### src/rtl/fir_serial_ctrl.sv
// Sequencer for a full-serial FIR: one delay-line RAM, one coefficient
// ROM and one MAC. It zero-fills the delay line after reset, then takes
// one sample per strobe, writes it, walks all taps and pulses y_valid.
//
// Ports:
//   clk, rst      clock, synchronous active-high reset
//   x_vld/x_data  sample strobe and data (the source cannot stall)
//   x_rdy, busy   status: IDLE / not IDLE
//   dl_we/waddr/wdata  delay-line write port
//   dl_re/raddr   delay-line read port (data valid next cycle)
//   coef_addr     coefficient ROM address, shares dl_re timing
//   mac_en/first/last  MAC control aligned to the read data
//   y_valid       MAC result is valid (1-cycle pulse)
//   drop_cnt      strobes lost outside IDLE, saturating
module fir_serial_ctrl #(
    parameter int TAPS = 16,
    parameter int DW   = 12
) (
    input  logic                        clk,
    input  logic                        rst,
    input  logic                        x_vld,
    input  logic [DW-1:0]               x_data,
    output logic                        x_rdy,
    output logic                        dl_we,
    output logic [$clog2(TAPS)-1:0]     dl_waddr,
    output logic [DW-1:0]               dl_wdata,
    output logic                        dl_re,
    output logic [$clog2(TAPS)-1:0]     dl_raddr,
    output logic [$clog2(TAPS)-1:0]     coef_addr,
    output logic                        mac_en,
    output logic                        mac_first,
    output logic                        mac_last,
    output logic                        y_valid,
    output logic                        busy,
    output logic [15:0]                 drop_cnt
);

    localparam int AW = $clog2(TAPS);
    localparam logic [AW-1:0] LAST = AW'(TAPS - 1);

    typedef enum logic [2:0] {
        CLEAR,
        IDLE,
        WRITE,
        RUN,
        DRAIN,
        DONE
    } state_t;

    state_t          state_q, state_d;
    logic [AW-1:0]   clr_idx_q, clr_idx_d;
    logic [AW-1:0]   k_q, k_d;
    logic [AW-1:0]   wr_ptr_q, wr_ptr_d;
    logic [15:0]     drop_q, drop_d;

    logic            x_rdy_q, x_rdy_d;
    logic            busy_q, busy_d;
    logic            we_q, we_d;
    logic [AW-1:0]   waddr_q, waddr_d;
    logic [DW-1:0]   wdata_q, wdata_d;
    logic            re_q, re_d;
    logic [AW-1:0]   raddr_q, raddr_d;
    logic [AW-1:0]   coef_q, coef_d;
    logic            men_q, men_d;
    logic            mfirst_q, mfirst_d;
    logic            mlast_q, mlast_d;
    logic            yv_q, yv_d;

    // Newest sample sits at wr_ptr; tap k reads k samples back,
    // wrapping without a modulo so TAPS need not be a power of two.
    function automatic logic [AW-1:0] tap_addr(
        input logic [AW-1:0] wp,
        input logic [AW-1:0] k
    );
        logic [AW:0] wrapped;
        wrapped = {1'b0, wp} + (AW+1)'(TAPS) - {1'b0, k};
        if (wp >= k) begin
            tap_addr = wp - k;
        end else begin
            tap_addr = wrapped[AW-1:0];
        end
    endfunction

    always_comb begin
        state_d   = state_q;
        clr_idx_d = clr_idx_q;
        k_d       = k_q;
        wr_ptr_d  = wr_ptr_q;
        drop_d    = drop_q;
        x_rdy_d   = 1'b0;
        busy_d    = 1'b1;
        we_d      = 1'b0;
        waddr_d   = '0;
        wdata_d   = '0;
        re_d      = 1'b0;
        raddr_d   = '0;
        coef_d    = '0;
        yv_d      = 1'b0;

        // MAC control is the read strobe delayed by the RAM latency.
        men_d    = re_q;
        mfirst_d = re_q && (coef_q == '0);
        mlast_d  = re_q && (coef_q == LAST);

        if (x_vld && (state_q != IDLE) && (drop_q != 16'hFFFF)) begin
            drop_d = drop_q + 16'd1;
        end

        unique case (state_q)
            CLEAR: begin
                // First cycle out of reset has no write yet, so the
                // index only advances once a write is on the port.
                if (we_q && (clr_idx_q == LAST)) begin
                    state_d = IDLE;
                    x_rdy_d = 1'b1;
                    busy_d  = 1'b0;
                end else begin
                    clr_idx_d = we_q ? clr_idx_q + AW'(1) : clr_idx_q;
                    we_d      = 1'b1;
                    waddr_d   = clr_idx_d;
                end
            end
            IDLE: begin
                if (x_vld) begin
                    state_d = WRITE;
                    we_d    = 1'b1;
                    waddr_d = wr_ptr_q;
                    wdata_d = x_data;
                end else begin
                    x_rdy_d = 1'b1;
                    busy_d  = 1'b0;
                end
            end
            WRITE: begin
                state_d = RUN;
                k_d     = '0;
                re_d    = 1'b1;
                raddr_d = wr_ptr_q;
                coef_d  = '0;
            end
            RUN: begin
                if (k_q == LAST) begin
                    state_d = DRAIN;
                end else begin
                    k_d     = k_q + AW'(1);
                    re_d    = 1'b1;
                    coef_d  = k_d;
                    raddr_d = tap_addr(wr_ptr_q, k_d);
                end
            end
            DRAIN: begin
                state_d = DONE;
                yv_d    = 1'b1;
            end
            DONE: begin
                state_d  = IDLE;
                x_rdy_d  = 1'b1;
                busy_d   = 1'b0;
                wr_ptr_d = (wr_ptr_q == LAST) ? '0 : wr_ptr_q + AW'(1);
            end
            default: begin
                state_d = CLEAR;
            end
        endcase
    end

    always_ff @(posedge clk) begin
        if (rst) begin
            state_q   <= CLEAR;
            clr_idx_q <= '0;
            k_q       <= '0;
            wr_ptr_q  <= '0;
            drop_q    <= '0;
            x_rdy_q   <= 1'b0;
            busy_q    <= 1'b1;
            we_q      <= 1'b0;
            waddr_q   <= '0;
            wdata_q   <= '0;
            re_q      <= 1'b0;
            raddr_q   <= '0;
            coef_q    <= '0;
            men_q     <= 1'b0;
            mfirst_q  <= 1'b0;
            mlast_q   <= 1'b0;
            yv_q      <= 1'b0;
        end else begin
            state_q   <= state_d;
            clr_idx_q <= clr_idx_d;
            k_q       <= k_d;
            wr_ptr_q  <= wr_ptr_d;
            drop_q    <= drop_d;
            x_rdy_q   <= x_rdy_d;
            busy_q    <= busy_d;
            we_q      <= we_d;
            waddr_q   <= waddr_d;
            wdata_q   <= wdata_d;
            re_q      <= re_d;
            raddr_q   <= raddr_d;
            coef_q    <= coef_d;
            men_q     <= men_d;
            mfirst_q  <= mfirst_d;
            mlast_q   <= mlast_d;
            yv_q      <= yv_d;
        end
    end

    assign x_rdy     = x_rdy_q;
    assign busy      = busy_q;
    assign dl_we     = we_q;
    assign dl_waddr  = waddr_q;
    assign dl_wdata  = wdata_q;
    assign dl_re     = re_q;
    assign dl_raddr  = raddr_q;
    assign coef_addr = coef_q;
    assign mac_en    = men_q;
    assign mac_first = mfirst_q;
    assign mac_last  = mlast_q;
    assign y_valid   = yv_q;
    assign drop_cnt  = drop_q;

endmodule

### config.mk
export PLATFORM = asap7
export DESIGN_NAME = fir_serial_ctrl
export DESIGN_NICKNAME = d
export VERILOG_FILES = /design/src/rtl/fir_serial_ctrl.sv
export SDC_FILE = /design/constraint.sdc
export NUM_CORES = 1
export LEC_CHECK = 0
export BUFFER_PORTS_ARGS = -buffer_cell BUFx2_ASAP7_75t_R
export CAP_MARGIN = 25
export CELL_PAD_IN_SITES_DETAIL_PLACEMENT = 1
export CELL_PAD_IN_SITES_GLOBAL_PLACEMENT = 2
export CORE_UTILIZATION = 38
export CORNER = BC
export DETAILED_ROUTE_END_ITERATION = 8
export PLACE_DENSITY_LB_ADDON = 0.1
export SETUP_SLACK_MARGIN = 10.0
export SYNTH_ARGS = -nofsm -noshare
export SYNTH_HDL_FRONTEND = slang
export SYNTH_SLANG_ARGS = --single-unit
### constraint.sdc
# times in ps, capacitances in fF
create_clock -name clk -period 345 [get_ports clk]
set_input_delay 34.5 -clock clk [delete_from_list [all_inputs] [get_ports clk]]
set_output_delay 34.5 -clock clk [all_outputs]
set_load 2 [all_outputs]
# Word-level counts from Yosys, hierarchy flattened
# Cells that the tools add are included.
[totals]
out_inout_bits = 48
mem_bits_ro = 0
mem_bits_rw = 0
inputBits = 15
wordCells = 81
n_memories = 0
latchBits = 0
register_bits = 63
[classes]
n_addsub = 7
n_mux = 24
shift = 0
eq_ne = 15
reduce_logical = 13
bitwise = 4
div_mod_pow = 0
multipliers = 0
n_lt_le_gt_ge = 1
[ops]
columns = ["op", "n"]
rows = [
  ["two-way mux 4 bit", 7],
  ["case mux 4 bit (2 select lines)", 3],
  ["case mux 3 bit (6 select lines)", 1],
  ["adder 16 x 1 -> 16 bit, second input constant", 1],
  ["adder 4 x 1 -> 4 bit, second input constant", 4],
  ["== test 4 bit, second input constant", 4],
  ["!= test 16 bit, second input constant", 1],
  ["two-way mux 3 bit", 3],
  ["!= test 2 bit, second input constant", 4],
  ["subtractor 4 bit", 2],
  ["== test 3 x 2 -> 1 bit, second input constant", 2],
  ["== test 3 bit, second input constant", 2],
  ["two-way mux 1 bit", 6],
  ["case mux 1 bit (3 select lines)", 2],
  ["OR reduction 3 bit", 2],
  ["logical AND 1 bit", 5],
  ["greater-or-equal comparator 4 bit", 1],
  ["logical NOT 4 bit", 1],
  ["NOT 1 bit", 4],
  ["case mux 1 bit (2 select lines)", 2],
  ["AND reduction 2 bit", 2],
  ["== test 3 x 1 -> 1 bit, second input constant", 1],
  ["logical NOT 3 bit", 1],
  ["!= test 3 x 1 -> 1 bit, second input constant", 1],
  ["other kinds (2)", 2],
]

# Longest topological paths before layout
# Gate-level depths: netlist of the first run.
[depth]
ltp_word = 5
mapped_depth = 10
mapped_depth_nobuf = 9

# Worst setup path after synthesis of the first run
# OpenSTA, ideal clock, no wires.
[synth_path]
path_type = "register to register"
start = "register k_q[1]"
end = "register raddr_q[3], in the netlist dl_raddr[3]"
path_buffers = 1
required_ps = 332.8
setup_ps = 12.2
synth_period_minus_slack_ps = 234.2
path_stages_with_launch = 11
slack_ps = 110.8
t_arrival_ps = 221.9
cell_sequence = "DFFHQNx1 -> BUFx2 -> OR3x1 -> NAND2x1 -> INVx1 -> FAx1 -> XNOR2x2 -> XNOR2x2 -> AO21x1 -> NAND2x1 -> AOI211x1"
[synth_via]
elab_chain_cells = 5
elab_cells_between_ends = 8
classes_between = "3 x add/sub; 1 x order compare; 1 x eq/ne; 3 x mux"
[synth_lines]
columns = ["item", "line", "text"]
rows = [
  ["start, declared", "52", "logic [AW-1:0] k_q, k_d;"],
  ["start signal, assigned", "189", "k_q <= k_d;"],
  ["adder 4 x 1 -> 4 bit", "145", "k_d = k_q + AW'(1);"],
  ["subtractor 4 bit, or another cell as far along", "76", "wrapped = {1'b0, wp} + (AW+1)'(TAPS) - {1'b0, k};"],
  ["two-way mux 4 bit", "77", "if (wp >= k) begin"],
  ["two-way mux 4 bit *", "142", "if (k_q == LAST) begin"],
  ["case mux 4 bit (2 select lines) *", "109", "unique case (state_q)"],
  ["end signal, assigned", "198", "raddr_q <= raddr_d;"],
  ["end, declared", "62", "logic [AW-1:0] raddr_q, raddr_d;"],
]
# Mark *: on every way between the ends. The rest lies on a longest branch, timed or not.
# A chain may end at the register's enable or synchronous reset.

# Final worst setup path of the first run
[layout_path]
start = "register k_q[0]"
end = "register raddr_q[3], in the netlist dl_raddr[3]"
# Same word-level chain as after synthesis.

==> run metrics, run 1 <==
run status completed; VDD IR max 3.24 mV; pins over their slew limit 0; sequential fraction of the synthesis area 44.2%; Clock Sink Count 63; Total Wirelength 849 um; nets 411; CP max FO 9; buffers added on ports 62; reg2reg path depth 8; critical path arrival 292 ps; CP cell instances OR3x1 > NAND2x1 > INVx1 > FAx1 > XNOR2x2 > XNOR2x2 > OR3x1 > AOI211x1; reg2reg start k_q[0]$_SDFFE_PP0P_; worst setup slack after layout about 86 ps; DRT iter0 DRCs a little under 100; final setup vio count 0; RSZ-0062 raised after global routing no; postcts setup bufs 0; clk root buf BUFx2; Hold Vio Cnt, Final 0; Ports 63; CTS Buf Count 9; most frequent cells in the layout 85 x BUFx2, 63 x DFFHQNx1, 62 x INVx1; GPL Wtd Cong approximately 0.52; die area 155 um^2; Post-Syn Area per Cell 0.129 um^2; WP data required 378 ps; first-pass GRT wire length 1360 um; most common cell after layout, fill and taps aside BUFx2; number of synthesis warnings 1; maxcap violations 0; worst setup path start k_q[0]$_SDFFE_PP0P_; Worst Setup EP dl_raddr[3]$_SDFF_PP0_; setup slack after placement 89.4 ps; drt drc 0; Core ar. 107 um^2; Synth cell types 36; share of layout cells above drive strength 1 between 30% and 40%; setup TNS 0 ps; Post-DP Area ~47 um^2; die span in y 12.5 um; Pwr Density approximately 10000 nW/um^2; GR Overflow Total 0; Reg2Reg Setup Slack around 86 ps; capture point of the worst reg-to-reg path dl_raddr[3]$_SDFF_PP0_; Post-DP HPWL ~600 um; Layout Area Growth over Synthesis 19.2%; via/cell ratio 6.08; Pwr Total 486 uW; post-synth top area cell DFFHQNx1; clk_skew around 3.7 ps; Post-Syn Instances 323; Total GRT Usage 7.00%; CP peak stage delay roughly 63 ps; CTS tree done; CTS clk-pin slew, worst paths 25 ps; Tcrit/Tclk final 75.2%; WL per Instance 1.79 um; Hold WS approximately 7.7 ps; placed instance count about 450; CP Launch Type flip-flop; Rows 38; worst skew pair latency 46 ps; die width 12.5 um; post-synth net total 340; Pleak between 30 and 40 nW; clk buf depth 2; top-area cell type share of the netlist area 44.2%; Routed Antenna Nets 0; Final Cell Area 49.6 um^2; Max-slew headroom roughly 64%; CP Capture Type flip-flop; fin cells 475; Worst-Margin Slew 114 ps; final core utilization 46.4%; synthesis-stage register bit count 63; crit path max-delay cell type DFFHQNx1; minimum clock period ~260 ps; Worst Setup Path Type reg -> reg; netlist area before placement 41.6 um^2; Hold Crit Class in -> reg; ANT cells 0; TritonRoute pass-1 iters 3; CTS H-tree lvls 3; via count 2890; fillers 716; number of global-route vias before repair around 2.9k; Initial Util a little under 40%; Max Freq just under 4000 MHz; largest cells by area after synthesis DFFHQNx1 44%, INVx1 6.5%, AND3x1 5.5%; largest net degree at the start of global routing 33
==> worst min path at each step <==
stage / startpoint / endpoint / cells after the start
floorplan: rst / mac_en$_SDFF_PP0_ / 1
global placement: clr_idx_q[3]$_SDFFE_PP0P_ / clr_idx_q[3]$_SDFFE_PP0P_ / 1
detailed placement: clr_idx_q[3]$_SDFFE_PP0P_ / clr_idx_q[3]$_SDFFE_PP0P_ / 1
CTS: x_data[10] / dl_wdata[10]$_SDFF_PP0_ / 3
global route: x_data[3] / dl_wdata[3]$_SDFF_PP0_ / 3
finish: x_data[3] / dl_wdata[3]$_SDFF_PP0_ / 3
==> repair_timing <==
action | CTS | global route
gates resized for setup | 0 | 0
hold buffers | 12 | 0
endpoints found under the hold margin | 12 | 0
==> registers in the layout (all words and copies together) (netlist names) <==
name / cells
dl_waddr: 4
dl_re: 1
x_rdy: 1
state_q: 3
mac_en: 1
dl_wdata: 12
clr_idx_q: 4
dl_raddr: 4
drop_cnt: 16
coef_addr: 4
mac_first: 1
mac_last: 1
y_valid: 1
k_q: 4
busy: 1
dl_we: 1
wr_ptr_q: 4
==> per-layer routing <==
metal / share of wire (%) / vias to the layer above / routed length (um) / global-route usage [%]
M7: 0 / - / 0 / 0
M2: 42 / 1548 / 358 / 16.1
M4: 8.7 / 31 / 74 / 2.36
M5: 3.4 / 0 / 29 / 2.92
M3: 45 / 126 / 386 / 13.1
M6: 0 / 0 / 0 / 0
M1: - / 1185 / - / -
==> Yosys cell counts, drive strengths merged <==
master,number
OA211,6
OAI21,11
OR4,8
OR5,2
XOR2,2
FA,2
AND5,1
OA21,10
NAND3,1
AOI211,2
OA31,1
OR3,20
AND3,27
NAND2,16
INV,63
NOR2,10
AO31,1
AND2,20
AND4,5
OR2,6
OAI22,3
DFFHQN,63
NOR3,2
AOI21,4
AO32,4
XNOR2,11
BUF,16
AO21,6
==> final cells by class <==
class	instances	area, um^2	share of cell area (%)
clock buffers	14	1.27	2.56
clock inverters	2	0.146	0.294
inverters	63	2.77	5.59
multi-input cells	181	19.2	38.7
flip-flops and latches	63	18.4	37.0
well taps	76	2.22	4.47
repair buffers	76	5.63	11.3
==> where the power goes <==
| group | total [mW] | internal, mW | switching [mW] |
|---|---|---|---|
| combinational | 0.0282 | 0.0148 | 0.0134 |
| clock | 0.178 | 0.0782 | 0.100 |
| sequential | 0.279 | 0.276 | 0.00303 |
==> critical path, delay by kind of cell, from the launching register on <==
kind                     cells  cell delay [ps]
AND/OR/NAND/NOR              3               85
flip-flops                   1               63
XOR/XNOR                     2               52
adder cells (fa/ha/maj)      1               21
buffers and inverters        1               14
AO/OA/AOI/OAI                1               10
==> logic make-up after synthesis <==
family	synth area share, %
AOI/OAI and AO/OA	13.7
DFF	44.2
and+or+nand+nor	26.4
adders and majority gates	0.981
xor gates and xnor gates	5.01
buffers and inverters	9.71
(Power assumes the default switching activity.)
==> run 2, diff against run 1 <==
--- a/config.mk
+++ b/config.mk
@@ -9,7 +9,7 @@
 export CAP_MARGIN = 25
 export CELL_PAD_IN_SITES_DETAIL_PLACEMENT = 1
 export CELL_PAD_IN_SITES_GLOBAL_PLACEMENT = 2
-export CORE_UTILIZATION = 38
+export CORE_UTILIZATION = 36
 export CORNER = BC
 export DETAILED_ROUTE_END_ITERATION = 8
 export PLACE_DENSITY_LB_ADDON = 0.1
==> constraint.sdc (replaced) <==
# times in ps, capacitances in fF
create_clock -name clk -period 240 [get_ports clk]
set_input_delay 24 -clock clk [delete_from_list [all_inputs] [get_ports clk]]
set_output_delay 24 -clock clk [all_outputs]
set_load 2 [all_outputs]
==> run 2 against run 1 <==
- sequential share of layout area is 1.8 points lower
- register-to-register slack got worse by 69 ps
- largest power group unchanged
- sequential cell count did not move
==> run metrics, run 2 (synthesis gave the netlist of run 1 again) <==
run status completed (unchanged); WP data required 274 ps (was 378 ps); via count 2888 (was 2890); clk_skew 2.85 ps (was 3.66 ps); CP peak stage delay 46 ps (was 63 ps); TritonRoute pass-1 iters 3 (unchanged); worst setup slack after layout 16.7 ps (was 85.7 ps); maxcap violations 0 (unchanged); Rows 39 (was 38); CP max FO 4 (was 9); first-pass GRT wire length 1390 um (was 1360 um); CTS clk-pin slew, worst paths 16 ps (was 25 ps); fillers 777 (was 716); CTS H-tree lvls 3 (unchanged); final setup vio count 0 (unchanged); share of layout cells above drive strength 1 43.1% (was 38.6%); Hold Vio Cnt, Final 0 (unchanged); Clock Sink Count 63 (unchanged); internal power 576 uW (was 369 uW); DRT iter0 DRCs 81 (was 97); minimum clock period 223 ps (was 259 ps); die width 12.7 um (was 12.5 um); Comb pwr share 6.3% (was 5.8%); Max Freq 4480 MHz (was 3860 MHz); setup slack after placement 10.9 ps (was 89.4 ps); worst setup path start k_q[0]$_SDFFE_PP0P_ (unchanged); sequential share of power 54.1% (was 57.5%); crit path max-delay cell type DFFHQNx1 (unchanged); CP cell instances BUFx3 > AND2x2 > FAx1 > INVx1 > FAx1 > XNOR2x2 > XNOR2x2 > OR3x1 > AOI211x1 (was OR3x1 > NAND2x1 > INVx1 > FAx1 > XNOR2x2 > XNOR2x2 > OR3x1 > AOI211x1); setup TNS 0 ps (unchanged); nets 438 (was 411); number of global-route vias before repair 2908 (was 2913); GPL Wtd Cong 0.541 (was 0.522); most frequent cells in the layout 86 x BUFx2, 62 x INVx1, 62 x DFFHQNx1 (was 85 x BUFx2, 63 x DFFHQNx1, 62 x INVx1); CP Capture Type flip-flop (unchanged); Post-DP Area 48.7 um^2 (was 47.3 um^2); reg2reg start k_q[0]$_SDFFE_PP0P_ (unchanged); GR Overflow Total 0 (unchanged); ANT cells 0 (unchanged); Hold WS 7.69 ps (about the same); worst skew pair latency 46 ps (about the same); Layout Area Growth over Synthesis 25.5% (was 19.2%); CTS Buf Count 9 (unchanged); CP Launch Type flip-flop (unchanged); Tcrit/Tclk final 93.1% (was 75.2%); via/cell ratio 5.74 (was 6.08); die span in y 12.7 um (was 12.5 um); Hold Crit Class in -> reg (unchanged); Final Cell Area 52.2 um^2 (was 49.6 um^2); Total Wirelength 857 um (was 849 um); WL per Instance 1.70 um (was 1.79 um); die area 163 um^2 (was 155 um^2); Total GRT Usage 6.70% (was 7.00%); Worst Setup EP dl_raddr[3]$_SDFF_PP0_ (unchanged); largest net degree at the start of global routing 26 (was 33); pins over their slew limit 0 (unchanged); Post-DP HPWL 639 um (was 614 um); Sw Share 22.6% (was 24.0%); Core ar. 113 um^2 (was 107 um^2); Initial Util 36.9% (was 38.9%); critical path arrival 257 ps (was 292 ps); Pwr Density 14300 nW/um^2 (was 9800 nW/um^2); clk root buf BUFx4 (was BUFx2); Worst-Margin Slew 75.6 ps (was 114 ps); Worst Setup Path Type reg -> reg (unchanged); reg2reg path depth 9 (was 8); Pleak 34.1 nW (was 30.9 nW); CTS tree done (unchanged); Clk network pwr share 39.6% (was 36.7%); Ports 63 (unchanged); total net switching power 168 uW (was 117 uW); clk buf depth 2 (unchanged); RSZ-0062 raised after global routing yes (was no); Max-slew headroom 76.4% (was 64.2%); Routed Antenna Nets 0 (unchanged); capture point of the worst reg-to-reg path dl_raddr[3]$_SDFF_PP0_ (unchanged); Pwr Total 744 uW (was 486 uW); VDD IR max 4.96 mV (was 3.24 mV); Reg2Reg Setup Slack 17 ps (was 86 ps); most common cell after layout, fill and taps aside BUFx2 (unchanged); drt drc 0 (unchanged); max FFs per register 16 (unchanged); buffers added on ports 62 (unchanged)
[run 2: critical path: cells and delay by family (launching register included)]
kind                     cells  cell delay [ps]
XOR/XNOR                     2               52
flip-flops                   1               46
AND/OR/NAND/NOR              2               38
adder cells (fa/ha/maj)      2               33
buffers and inverters        2               32
AO/OA/AOI/OAI                1               10
[run 2: through the flow]
stage / util, % / cells
2_1_floorplan: - / 323
3_3_place_gp: 43.2 / 463
3_5_place_dp: 43.2 / 463
4_1_cts: 46.2 / 502
5_1_grt: 46.4 / 503
6_report: 46.4 / 503
[run 2: per-layer routing]
metal	up-vias	global-route usage, %	wire (um)
M6	0	0	0
M4	32	2.43	55
M5	0	2.28	23
M3	104	12.4	383
M2	1514	15.9	394
M1	1238	-	-
M7	-	0	0
[run 2: repair_timing]
| item | 4_1_cts | 5_1_grt |
|---|---|---|
| hold buffers | 24 | 0 |
| setup buffers | 0 | 1 |
| resized for setup | 0 | 2 |
| endpoints found under the hold margin | 12 | 0 |
| endpoints found under the setup margin | 0 | 1 |
[run 2: how the worst min path moves through the flow]
stage	startpoint	end	slack, ps	cells after the start
floorplan	rst	mac_en$_SDFF_PP0_	20	1
global placement	x_data[1]	dl_wdata[1]$_SDFF_PP0_	36	2
detailed placement	x_data[6]	dl_wdata[6]$_SDFF_PP0_	36	2
CTS	rst	drop_cnt[15]$_SDFFE_PP0P_	8	3
global route	rst	drop_cnt[15]$_SDFFE_PP0P_	6	3
finish	rst	drop_cnt[15]$_SDFFE_PP0P_	8	3
[run 2: layout make-up]
type                            instances  area, um^2  area share, %
Tap cell                               78        2.27           4.36
Timing Repair Buffer                  103        7.87           15.1
Inverter                               63        2.77           5.31
Sequential cell                        63        18.4           35.2
Clock buffer                           13        1.50           2.88
Clock inverter                          2       0.146          0.279
Multi-Input combinational cell        181        19.3           36.9
[run 2: power groups by stage]
stage,clock network (mW),registers [mW],logic [mW]
after floorplan,0,0.415,0.0277
after global placement,0,0.417,0.0386
after detailed placement,0,0.417,0.0388
after CTS,0.301,0.403,0.0476
after global routing,0.314,0.403,0.0494
final,0.295,0.403,0.0468
==> run 3, diff against run 2 <==
--- a/config.mk
+++ b/config.mk
@@ -5,11 +5,12 @@
 export SDC_FILE = /design/constraint.sdc
 export NUM_CORES = 1
 export LEC_CHECK = 0
+export ABC_AREA = 1
 export BUFFER_PORTS_ARGS = -buffer_cell BUFx2_ASAP7_75t_R
 export CAP_MARGIN = 25
 export CELL_PAD_IN_SITES_DETAIL_PLACEMENT = 1
 export CELL_PAD_IN_SITES_GLOBAL_PLACEMENT = 2
-export CORE_UTILIZATION = 36
+export CORE_UTILIZATION = 35
 export CORNER = BC
 export DETAILED_ROUTE_END_ITERATION = 8
 export PLACE_DENSITY_LB_ADDON = 0.1
==> run 3 against run 2 <==
- critical endpoint unchanged
- area after synthesis up 4.1%
- hold slack improved by 2.4 ps
- register-to-register slack better by 21 ps
- die area grew 5.9%
- highest routed layer unchanged
- wire length decreased by 4.9%
==> run metrics, run 3 <==
run status completed (unchanged); Core ar. 120 um^2 (was 113 um^2); minimum clock period 202 ps (was 223 ps); most common cell after layout, fill and taps aside BUFx2 (unchanged); Synth cell types 27 (was 36); Max Freq 4950 MHz (was 4480 MHz); via/cell ratio 5.57 (was 5.74); worst setup slack after layout 37.9 ps (was 16.7 ps); Most Frequent Cell on Critical Path AOI21x1; Worst-Margin Slew 53.0 ps (was 75.6 ps); GPL Wtd Cong 0.525 (was 0.541); cell with the most instances after synthesis INVx1 (was DFFHQNx1); Total GRT Usage 5.97% (was 6.70%); setup TNS 0 ps (unchanged); WL per Instance 1.54 um (was 1.70 um); DRT iter0 DRCs 31 (was 81); clk buf depth 2 (unchanged); Highest Signal Layer M5 (unchanged); critical path arrival 236 ps (was 257 ps); Ports 63 (unchanged); CP max FO 5 (was 4); GR Overflow Total 0 (unchanged); Total Wirelength 815 um (was 857 um); post-synth net total 365 (was 340); final setup vio count 0 (unchanged); die span in y 13.1 um (was 12.7 um); setup slack after placement 40.4 ps (was 10.9 ps); number of global-route vias before repair 2950 (was 2908); nets 460 (was 438); post-synth top area cell DFFHQNx1 (unchanged); top-area cell type share of the netlist area 42.4% (was 44.2%); CTS H-tree lvls 3 (unchanged); CTS clk-pin slew, worst paths 16 ps (about the same); Pwr Density 15300 nW/um^2 (was 14300 nW/um^2); netlist area before placement 43.3 um^2 (was 41.6 um^2); final core utilization 45.2% (was 46.4%); M4 wire length 41 um (was 55 um); die area 172 um^2 (was 163 um^2); synth cell count leaders 69 x INVx1, 63 x DFFHQNx1, 38 x NOR2x1 (was 63 x DFFHQNx1, 62 x INVx1, 26 x AND3x1); share of layout cells above drive strength 1 36.8% (was 43.1%); Pleak 33.5 nW (was 34.1 nW); worst skew pair latency 46 ps (about the same); Initial Util 36.2% (was 36.9%); CP cell instances BUFx3 > NOR2x1 > XOR2x2 > FAx1 > XNOR2x2 > AOI21x1 > OAI21x1 > AOI21x1 (was BUFx3 > AND2x2 > FAx1 > INVx1 > FAx1 > XNOR2x2 > XNOR2x2 > OR3x1 > AOI211x1); max FFs per register 16 (unchanged); Tcrit/Tclk final 84.2% (was 93.1%); Layout Area Growth over Synthesis 24.9% (was 25.5%); Hold Vio Cnt, Final 0 (unchanged); first-pass GRT wire length 1330 um (was 1390 um); ANT cells 0 (unchanged); CTS tree done (unchanged); clk root buf BUFx4 (unchanged); die width 13.1 um (was 12.7 um); routed length on M2 357 um (was 394 um); most frequent cells in the layout 89 x BUFx2, 69 x INVx1, 63 x DFFHQNx1 (was 86 x BUFx2, 62 x INVx1, 62 x DFFHQNx1); maxcap violations 0 (unchanged); number of synthesis warnings 1 (unchanged); CP Launch Type flip-flop (unchanged); Post-Syn Instances 348 (was 323); Hold Crit Class in -> reg (unchanged); Post-Syn Area per Cell 0.124 um^2 (was 0.129 um^2); largest cells by area after synthesis DFFHQNx1 42%, NOR2x1 7.7%, INVx1 7.0% (was DFFHQNx1 44%, INVx1 6.5%, AND3x1 5.5%); Hold WS 10.1 ps (was 7.69 ps); clk_skew 2.78 ps (was 2.85 ps); synthesis-stage register bit count 63 (unchanged); Worst Setup Path Type reg -> reg (unchanged); largest net degree at the start of global routing 31 (was 26); Most used DFF post-synth DFFHQNx1 (unchanged); via count 2940 (was 2888); VDD IR max 6.42 mV (was 4.96 mV); WP data required 274 ps (about the same); Clock Sink Count 63 (unchanged); Routed Antenna Nets 0 (unchanged); crit path max-delay cell type DFFHQNx1 (unchanged); Rows 40 (was 39); drt drc 0 (unchanged); pins over their slew limit 0 (unchanged); sequential fraction of the synthesis area 42.4% (was 44.2%); CP peak stage delay 48 ps (was 46 ps); Post-DP HPWL 621 um (was 639 um); Max-slew headroom 83.4% (was 76.4%); buffers added on ports 62 (unchanged); TritonRoute pass-1 iters 3 (unchanged); Synth async-reset ratio 0% (unchanged); DR WL M3 378 um (was 383 um); CTS Buf Count 9 (unchanged); RSZ-0062 raised after global routing no (was yes); CP Capture Type flip-flop (unchanged)
run 3: stage by stage:
stage,power (mW),std cells,cell area (um^2)
floorplan,0.447,348,43.3
global placement,0.459,487,50.0
detailed placement,0.459,487,50.0
CTS,0.834,528,54.1
global route,0.850,528,54.1
finish,0.827,528,54.1
run 3: path summary, 6_finish.rpt:
kind / start / endpoint / slack (ps) / cells past startpoint
hold reg to reg: drop_cnt[11]$_SDFFE_PP0P_ / drop_cnt[11]$_SDFFE_PP0P_ / 40 / 1
hold / removal: rst / clr_idx_q[2]$_SDFFE_PP0P_ / 10 / 3
setup reg to reg: k_q[0]$_SDFFE_PP0P_ / dl_raddr[3]$_SDFF_PP0_ / 38 / 8
setup / recovery: k_q[0]$_SDFFE_PP0P_ / dl_raddr[3]$_SDFF_PP0_ / 38 / 8
run 3: timing repair:
item	in CTS	in global routing
gates resized for setup	0	0
setup buffers	0	0
endpoints found under the hold margin	14	0
hold buffers	25	0
run 3: area by class of cell:
type | count | area, um^2
Inverter | 73 | 3.27
Timing Repair Buffer | 93 | 6.98
Fill cell | 825 | 65.5
Sequential cell | 63 | 18.4
Tap cell | 80 | 2.33
Multi-Input combinational cell | 203 | 20.9
Clock buffer | 16 | 2.20
run 3: logic make-up (layout without fill, tap and decap cells):
group	count (synthesis)	after routing	synth area share [%]
XOR/XNOR	10	10	3.70
buffers and inverters	82	182	9.26
AO/OA/AOI/OAI	60	60	15.4
flip-flops	63	63	42.4
AND/OR/NAND/NOR	131	131	28.3
adder cells (fa/ha/maj)	2	2	0.943
run 3: routing by layer:
layer  global-route usage, %  vias to the layer above
M3                      11.4                       92
M2                      12.9                     1539
M7                         0                        -
M1                         -                     1261
M4                      2.37                       48
M6                         0                        0
M5                      2.63                        0
run 3: where the power goes:
group          switching [mW]  internal, mW  leakage (nW)
sequential            0.00280         0.399          10.3
combinational          0.0252        0.0260          21.4
clock                   0.143         0.231          1.86
total                   0.171         0.656          33.5
run 3: worst max-delay path: cells and delay by family (launching register included):
kind | cells | cell delay (ps)
xor+xnor | 2 | 57
flops | 1 | 48
compound gates | 3 | 30
buf+inv | 1 | 23
fa+ha+maj | 1 | 20
simple gates | 1 | 11
